[src/rtl/sm_alu_seq.sv]
// Sign-magnitude add/sub/mul/div unit with start/done handshake; mul and div iterate one bit per cycle.
// Define SM_ALU_REMAINDER_EN to return the divide remainder in resultado[2W-1:W].
module sm_alu_seq #(
   parameter int W = 10
) (
   input  logic           clk,
   input  logic           rst,
   input  logic           start,
   input  logic [W-1:0]   num1,
   input  logic           sig1,
   input  logic [W-1:0]   num2,
   input  logic           sig2,
   input  logic [1:0]     oper,
   output logic           busy,
   output logic           done,
   output logic           error,
   output logic [2*W-1:0] resultado,
   output logic           signo_resultado
);

   localparam int CW = $clog2(W + 1);

   typedef enum logic [1:0] {IDLE, CALC, FIN} state_t;

   state_t           state;
   logic [W-1:0]     a_mag, b_mag;
   logic             a_sig, b_sig, res_sig;
   logic [1:0]       op;
   logic [CW-1:0]    cnt;
   logic [2*W-1:0]   acc, mcand;
   logic [W-1:0]     mplier, rem, quo;

   logic             b_eff_sig, add_sig;
   logic [W:0]       add_mag;
   logic [W:0]       shifted;
   logic             div_ge;
   logic [W-1:0]     div_diff;
   logic [2*W-1:0]   fin_mag;
   logic             fin_sig, fin_err;
   logic [W-1:0]     rem_field;

   // Signed add; subtraction just flips the sign of B before the same path
   always_comb begin
      b_eff_sig = (op == 2'd1) ? ~b_sig : b_sig;
      if (a_sig == b_eff_sig) begin
         add_mag = {1'b0, a_mag} + {1'b0, b_mag};
         add_sig = a_sig;
      end else if (a_mag >= b_mag) begin
         add_mag = {1'b0, a_mag} - {1'b0, b_mag};
         add_sig = a_sig;
      end else begin
         add_mag = {1'b0, b_mag} - {1'b0, a_mag};
         add_sig = b_eff_sig;
      end
   end

   // One restoring-division step; the partial remainder is always below b_mag, so W-bit wraparound subtraction is exact
   always_comb begin
      shifted  = {rem, quo[W-1]};
      div_ge   = (shifted >= {1'b0, b_mag});
      div_diff = shifted[W-1:0] - b_mag;
   end

`ifdef SM_ALU_REMAINDER_EN
   assign rem_field = rem;
`else
   assign rem_field = '0;
`endif

   always_comb begin
      fin_mag = acc;
      fin_sig = res_sig;
      fin_err = 1'b0;
      case (op)
         2'd2: fin_sig = a_sig ^ b_sig;
         2'd3: begin
            if (b_mag == '0) begin
               fin_mag = '0;
               fin_err = 1'b1;
               fin_sig = 1'b0;
            end else begin
               fin_mag = {rem_field, quo};
               fin_sig = (quo != '0) && (a_sig ^ b_sig);
            end
         end
         default: ;
      endcase
      if (op != 2'd3 && fin_mag == '0)
         fin_sig = 1'b0;
   end

   // Control FSM plus the iterative datapath; cnt==0 in CALC is the setup cycle for mul/div
   always_ff @(posedge clk or posedge rst) begin
      if (rst) begin
         state           <= IDLE;
         busy            <= 1'b0;
         done            <= 1'b0;
         error           <= 1'b0;
         resultado       <= '0;
         signo_resultado <= 1'b0;
         a_mag           <= '0;
         b_mag           <= '0;
         a_sig           <= 1'b0;
         b_sig           <= 1'b0;
         res_sig         <= 1'b0;
         op              <= '0;
         cnt             <= '0;
         acc             <= '0;
         mcand           <= '0;
         mplier          <= '0;
         rem             <= '0;
         quo             <= '0;
      end else begin
         done <= 1'b0;
         case (state)
            IDLE: begin
               if (start) begin
                  a_mag <= num1;
                  a_sig <= sig1;
                  b_mag <= num2;
                  b_sig <= sig2;
                  op    <= oper;
                  cnt   <= '0;
                  busy  <= 1'b1;
                  state <= CALC;
               end
            end
            CALC: begin
               if (!op[1]) begin
                  acc     <= {{(W-1){1'b0}}, add_mag};
                  res_sig <= add_sig;
                  state   <= FIN;
               end else if (op == 2'd3 && b_mag == '0) begin
                  state <= FIN;
               end else if (cnt == '0) begin
                  acc    <= '0;
                  mcand  <= {{W{1'b0}}, a_mag};
                  mplier <= b_mag;
                  rem    <= '0;
                  quo    <= a_mag;
                  cnt    <= CW'(1);
               end else begin
                  if (op == 2'd2) begin
                     if (mplier[0])
                        acc <= acc + mcand;
                     mcand  <= mcand << 1;
                     mplier <= mplier >> 1;
                  end else begin
                     rem <= div_ge ? div_diff : shifted[W-1:0];
                     quo <= {quo[W-2:0], div_ge};
                  end
                  if (cnt == CW'(W))
                     state <= FIN;
                  else
                     cnt <= cnt + CW'(1);
               end
            end
            FIN: begin
               resultado       <= fin_mag;
               signo_resultado <= fin_sig;
               error           <= fin_err;
               done            <= 1'b1;
               busy            <= 1'b0;
               state           <= IDLE;
            end
            default: state <= IDLE;
         endcase
      end
   end

endmodule

[config.mk]
export PLATFORM = ihp-sg13g2
export DESIGN_NAME = sm_alu_seq
export DESIGN_NICKNAME = d
export VERILOG_FILES = /design/src/rtl/sm_alu_seq.sv
export SDC_FILE = /design/constraint.sdc
export NUM_CORES = 1
export LEC_CHECK = 0
export BUFFER_PORTS_ARGS = -buffer_cell sg13g2_buf_2
export CORE_MARGIN = 24
export CORE_UTILIZATION = 56
export DETAILED_ROUTE_END_ITERATION = 6
export HOLD_SLACK_MARGIN = 0.06
export PLACE_DENSITY = 0.77
export SKIP_LAST_GASP = 1
export SLEW_MARGIN = 15
export SYNTH_ARGS = -nofsm -noshare
export SYNTH_HDL_FRONTEND = slang
export SYNTH_SLANG_ARGS = --single-unit
[constraint.sdc]
create_clock -name clk -period 2.7 [get_ports clk]
set_clock_uncertainty 0.1 [all_clocks]
set_input_delay 0.27 -clock clk [delete_from_list [all_inputs] [get_ports clk]]
set_output_delay 0.27 -clock clk [all_outputs]
set_load 0.1 [all_outputs]
==> reports/qor.txt, run 1 <==
Status - finished, violations left
Failing checks - max-fanout violations
Wire length on Metal2 - 16,100 um
Minimum clock period - 2.42 ns
Vias in the first global route - 7,699
Area of placed instances - 0.0152 mm^2
Clk Latency, worst-skew pair - 0.37 ns
CP endpoint kind - register
Boundary pin count - 51
Number of antenna violations at the first check in global routing - 0
Largest net degree at the start of global routing - 17
Fin nets - 1,217
RSZ-0062 raised after global routing - false
Critical Path AT - 2.55 ns
Setup WS pre-CTS - 0.373 ns
Metal4 routed WL - 2030 um
Fin Hold WS - 0.113 ns
Post-Syn Instances - 1,069
Drt drc - 0
Synthesized flop and latch total - 125
RR Startpoint - a_mag[6]$_DFFE_PP0P_
Most common cell after layout, fill and taps aside - nand2_1
Hold Vio Cnt, Final - 0
Gpl congestion - 0.526
Pwr dens - 623 mW/mm^2
Worst-Margin Slew - 0.410 ns
Row count - 42
DP HPWL - 24,000 um
Total of max-cap violations - 0
Area growth syn-to-layout - 12.6%
Bufs on Longest Clock Path - 3
Share of layout cells above drive strength 1 - 9.74%
Die X-Extent - 213 um
Synth Net Count - 1,096
Fin area - 0.0171 mm^2
Setup crit start kind - register
DR pass1 iterations - 5
Final WL - 32,500 um
Critical Path Fanout Max - 8
Input/output buffers - 50
Syn avg cell area - 14.2 um^2
Well Taps - 0
Starting Density - 58.2%
Initial DRC Count - 635
Yosys warns - 1
Routed wire per std cell - 27.3 um
Fin Setup TNS - 0 ns
# diodes - 0
Max VDD drop - 0.00797 V
Area of the mapped netlist - 0.0152 mm^2
Slew Limit Fails - 0
Post-route setup slack - 0.279 ns
Die Y-Extent - 213 um
Tcrit/Tclk final - 89.7%
Worst hold path class - in -> async
Worst-path clk slew - 0.02 ns
Ys flop type - dfrbpq_1
CTS tree - done
Commonest cells after routing, fill and taps aside - 134 x nand2_1, 125 x dfrbpq_1, 112 x o21ai_1
Metal3 WL post-DR - 14,200 um
Die area - 0.0453 mm^2
H-Tree Depth - 5
Yosys cell types - 39
Pwr Total - 10.7 mW
Pleak - 681 nW
Max Clk Rate - 413 MHz
Crit path kind - reg -> reg
Clock sink count - 125
GRT Overall Usage - 9.58%
CP required - 2.83 ns
Cts bufs inserted - 49
Via count - 7,981
Worst Setup SP - a_mag[6]$_DFFE_PP0P_
Register area share after synthesis - 40.2%
GRT overflow - 0
CTS Root Cell - buf_8
Global-route wire length before repair - 50,900 um
Post_cts resized - 0
Finish-stage setup viols - 0
Area of the core - 0.0261 mm^2
Worst slew margin - 83.6%
Pins over their fanout limit - 1
Remaining antenna violation count - 0
Vias per cell - 6.70
[kinds of logic after synthesis]
family,after synthesis,share of synthesized area [%]
mux,24,2.86
buf+inv,177,10.5
xor+xnor,44,4.20
flops,125,40.2
compound gates,282,18.8
simple gates,417,23.4
[flip-flops by register name, summed over array words and instances (netlist names)]
signal           cells
resultado           20
b_sig                1
mcand               20
acc                 20
busy                 1
signo_resultado      1
a_mag               10
a_sig                1
state                2
done                 1
error                1
cnt                  4
res_sig              1
quo                 10
op                   2
rem                 10
mplier              10
b_mag               10
[worst max-delay path, stage by stage (launching register included)]
cell and delay, ns:
dfrbpq_1 0.31, nand2_1 0.22, o21ai_1 0.10, a221oi_1 0.16
o21ai_1 0.13, nand4_1 0.38, mux2_1 0.23, nor2b_1 0.14
a22oi_1 0.09, o21ai_1 0.15, mux2_1 0.19, o21ai_1 0.08
[repair_timing]
action | CTS | global route
setup buffers | 0 | 0
hold buffers | 25 | 0
hold endpoints to repair | 25 | 0
[per-layer routing]
metal | GRT usage, % | part of all wire (%)
Metal2 | 23.6 | 50
Metal3 | 14.8 | 44
Metal4 | 0.911 | 6.3
Metal5 | 0 | 0.24
[final cells by class]
| cell class | instances | area, um^2 |
|---|---|---|
| fillers | 1269 | 9000 |
| multi-input cells | 767 | 7500 |
| flip-flops and latches | 125 | 6120 |
| repair buffers | 178 | 1620 |
| clock buffers | 49 | 1500 |
| inverters | 69 | 379 |
| clock inverters | 3 | 16.3 |
[power breakdown]
group	internal, mW	total [mW]	switching (mW)
Sequential	3.38	3.86	0.473
Combinational	1.62	4.36	2.74
Clock	1.76	2.47	0.709
Total	6.76	10.7	3.92
[final timing paths]
path / end / slack [ns] / depth (start not counted)
max: acc[5]$_DFFE_PP0P_ / 0.28 / 11
min: acc[9]$_DFFE_PP0P_ / 0.11 / 2
max reg2reg: acc[5]$_DFFE_PP0P_ / 0.28 / 11
min reg2reg: mplier[2]$_DFFE_PP0P_ / 0.18 / 2
max in group asynchronous: quo[9]$_DFFE_PP0P_ / 1.58 / 5
min in group clk: mplier[2]$_DFFE_PP0P_ / 0.18 / 2
[through the flow]
| stage | std cells | util, % |
|---|---|---|
| global placement | 1114 | 58.2 |
| CTS | 1191 | 65.6 |
| detailed placement | 1114 | 58.2 |
| finish | 1191 | 65.6 |
| floorplan | 1069 | - |
| global route | 1191 | 65.6 |
[synth_stat cells, drive strengths merged, types with 4 or more instances]
master,n,area [um^2]
and3,11,140
buf,108,1220
nand2b,19,178
nand3,28,254
a21o,19,241
nor3,38,345
dfrbpq,125,6120
inv,69,377
nand4,12,131
o21ai,112,1020
nor4,20,240
a21oi,82,755
or3,5,65.3
and2,16,147
nand2,134,973
mux2,24,435
and4,4,58.1
a221oi,26,377
a22oi,43,466
nor2,96,700
nor2b,18,167
xnor2,27,392
xor2,17,247
or2,11,102
(Power assumes the default switching activity.)
==> run 2, diff against run 1 <==
--- a/config.mk
+++ b/config.mk
@@ -6,11 +6,14 @@
 export NUM_CORES = 1
 export LEC_CHECK = 0
 export BUFFER_PORTS_ARGS = -buffer_cell sg13g2_buf_2
+export CELL_PAD_IN_SITES_DETAIL_PLACEMENT = 1
+export CELL_PAD_IN_SITES_GLOBAL_PLACEMENT = 2
 export CORE_MARGIN = 24
-export CORE_UTILIZATION = 56
+export CORE_UTILIZATION = 36
+export CTS_CLUSTER_SIZE = 5
 export DETAILED_ROUTE_END_ITERATION = 6
 export HOLD_SLACK_MARGIN = 0.06
-export PLACE_DENSITY = 0.77
+export PLACE_DENSITY = 0.76
 export SKIP_LAST_GASP = 1
 export SLEW_MARGIN = 15
 export SYNTH_ARGS = -nofsm -noshare
==> run 2 against run 1 <==
Compared with the run above: the flow still finishes with violations (max-fanout violations); via count is 0.86% lower; final cell count is 0.42% higher; largest power group unchanged; critical path depth is 3 higher; sequential power hardly changed.
==> reports/qor.txt, run 2 (synthesis gave the netlist of run 1 again) <==
Vias in the first global route - 8,327 (+8.2%)
Via count - 7,912 (-0.86%)
RSZ-0062 raised after global routing - true
Gpl congestion - 0.505 (-3.9%)
Area of the core - 0.0412 mm^2 (+57%)
Tcrit/Tclk final - 91.0% (+1.3 points)
Boundary pin count - 51 (unchanged)
Pwr Total - 10.9 mW (+2.0%)
GRT Overall Usage - 7.65% (-1.9 points)
Fin Setup TNS - 0 ns (unchanged)
Remaining antenna violation count - 0 (unchanged)
Biggest regs - acc: 20 flops, mcand: 20 flops, resultado: 20 flops
Total of max-cap violations - 0 (unchanged)
Drt drc - 0 (unchanged)
Max Clk Rate - 407 MHz (-1.4%)
Routed wire per std cell - 30.9 um (+13%)
Pins over their fanout limit - 1 (unchanged)
CP endpoint kind - register
Hold Vio Cnt, Final - 0 (unchanged)
CP required - 2.83 ns (about the same)
Critical Path AT - 2.59 ns (+0.04 ns)
Post-route setup slack - 0.244 ns (-0.0350 ns)
Critical Path Fanout Max - 8 (unchanged)
CTS Root Cell - buf_8
DP HPWL - 28,500 um (+19%)
GRT overflow - 0 (unchanged)
Minimum clock period - 2.46 ns (+0.0350 ns)
Number of antenna violations at the first check in global routing - 0 (unchanged)
Die area - 0.0643 mm^2 (+42%)
Die X-Extent - 254 um (+19%)
CTS tree - done
Fin Hold WS - 0.119 ns (+0.00566 ns)
Pleak - 1490 nW (+120%)
Vias per cell - 6.62 (-1.3%)
Failing checks - max-fanout violations
Finish-stage setup viols - 0 (unchanged)
Worst hold path class - in -> async
Final WL - 37,000 um (+14%)
Crit path kind - reg -> reg
Worst-path clk slew - 0.03 ns (about the same)
Largest net degree at the start of global routing - 17 (unchanged)
Cts bufs inserted - 49 (unchanged)
Row count - 53 (+26%)
Global-route wire length before repair - 57,500 um (+13%)
Well Taps - 0 (unchanged)
Commonest cells after routing, fill and taps aside - 134 x nand2_1, 125 x dfrbpq_1, 112 x o21ai_1
Max VDD drop - 0.0162 V (+100%)
Worst-Margin Slew - 0.371 ns (-0.0394 ns)
Filler Cell Count - 2,925 (+130%)
H-Tree Depth - 5 (unchanged)
Input/output buffers - 50 (unchanged)
Area growth syn-to-layout - 13.0%
Share of layout cells above drive strength 1 - 9.87% (+0.13 points)
Post_cts resized - 0 (unchanged)
Slew Limit Fails - 0 (unchanged)
Clk Latency, worst-skew pair - 0.37 ns (about the same)
Pwr dens - 633 mW/mm^2 (+1.7%)
DR pass1 iterations - 5 (unchanged)
Die Y-Extent - 254 um (+19%)
Setup crit start kind - register
Status - finished, violations left
Placed insts - 1,117 (+0.27%)
Clock sink count - 125 (unchanged)
Fin nets - 1,222 (+0.41%)
Bufs on Longest Clock Path - 3 (unchanged)
Sequential Area - 0.00612 mm^2 (unchanged)
Multi-input gate area - 0.00750 mm^2 (unchanged)
# diodes - 0 (unchanged)
Setup WS pre-CTS - 0.247 ns (-0.126 ns)
Starting Density - 37.0% (-21 points)
Worst slew margin - 85.2% (+1.6 points)
Initial DRC Count - 371 (-42%)
Fin cells - 1,196 (+0.42%)
Length in cells of the worst reg-to-reg path - 14 (+3)
Most common cell after layout, fill and taps aside - nand2_1
-- run 2: changes by cell type in the layout (fill, tap and decap cells not counted), sizes merged --
cell / delta
buf: +5
-- run 2: worst paths after layout --
path	slack, ns	endpoint	from
worst max register to register	0.24	acc[8]$_DFFE_PP0P_	b_mag[1]$_DFFE_PP0P_
worst min register to register	0.18	mplier[2]$_DFFE_PP0P_	mplier[2]$_DFFE_PP0P_
max in group asynchronous	1.62	a_mag[9]$_DFFE_PP0P_	rst
worst max-delay path	0.24	acc[8]$_DFFE_PP0P_	b_mag[1]$_DFFE_PP0P_
worst min-delay path	0.12	mplier[1]$_DFFE_PP0P_	rst
min in group clk	0.18	mplier[2]$_DFFE_PP0P_	mplier[2]$_DFFE_PP0P_
-- run 2: cell type report --
cell class / count / share of cell area, %
inverters: 69 / 2.20
clock buffers: 49 / 8.74
repair buffers: 183 / 9.75
flip-flops and latches: 125 / 35.6
multi-input cells: 767 / 43.6
clock inverters: 3 / 0.0949
-- run 2: per-stage QoR --
stage / cell area (um^2) / util, %
2_1_floorplan: 15200 / -
3_3_place_gp: 15300 / 37.1
3_5_place_dp: 15300 / 37.1
4_1_cts: 17200 / 41.8
5_1_grt: 17200 / 41.8
6_report: 17200 / 41.8
-- run 2: what timing repair did --
| action | CTS | global route |
|---|---|---|
| endpoints found under the setup margin | 0 | 3 |
| endpoints found under the hold margin | 25 | 0 |
| setup buffers | 0 | 2 |
| hold buffers | 25 | 0 |
-- run 2: metal layers --
metal   vias to the layer above  wire length, um  global-route usage, %
Metal5                        -                0                      0
Metal2                     3782            19000                   18.5
Metal4                        0              935                      0
Metal1                     4006                -                      -
Metal3                      124            17000                   12.7
-- run 2: where the power goes --
part	switching, mW	internal, mW
logic	2.87	1.65
clock network	0.729	1.76
registers	0.499	3.38
-- run 2: critical path, stage by stage, from the launching register on --
cell and delay (ns):
dfrbpq_1 0.23, inv_1 0.12, a21oi_1 0.12, o21ai_1 0.18, a221oi_1 0.19, o21ai_1 0.14
nand4_1 0.20, buf_1 0.21, buf_1 0.14, nor2_1 0.07, o21ai_1 0.08, and4_1 0.12
a221oi_1 0.16, mux2_1 0.19, a221oi_1 0.07
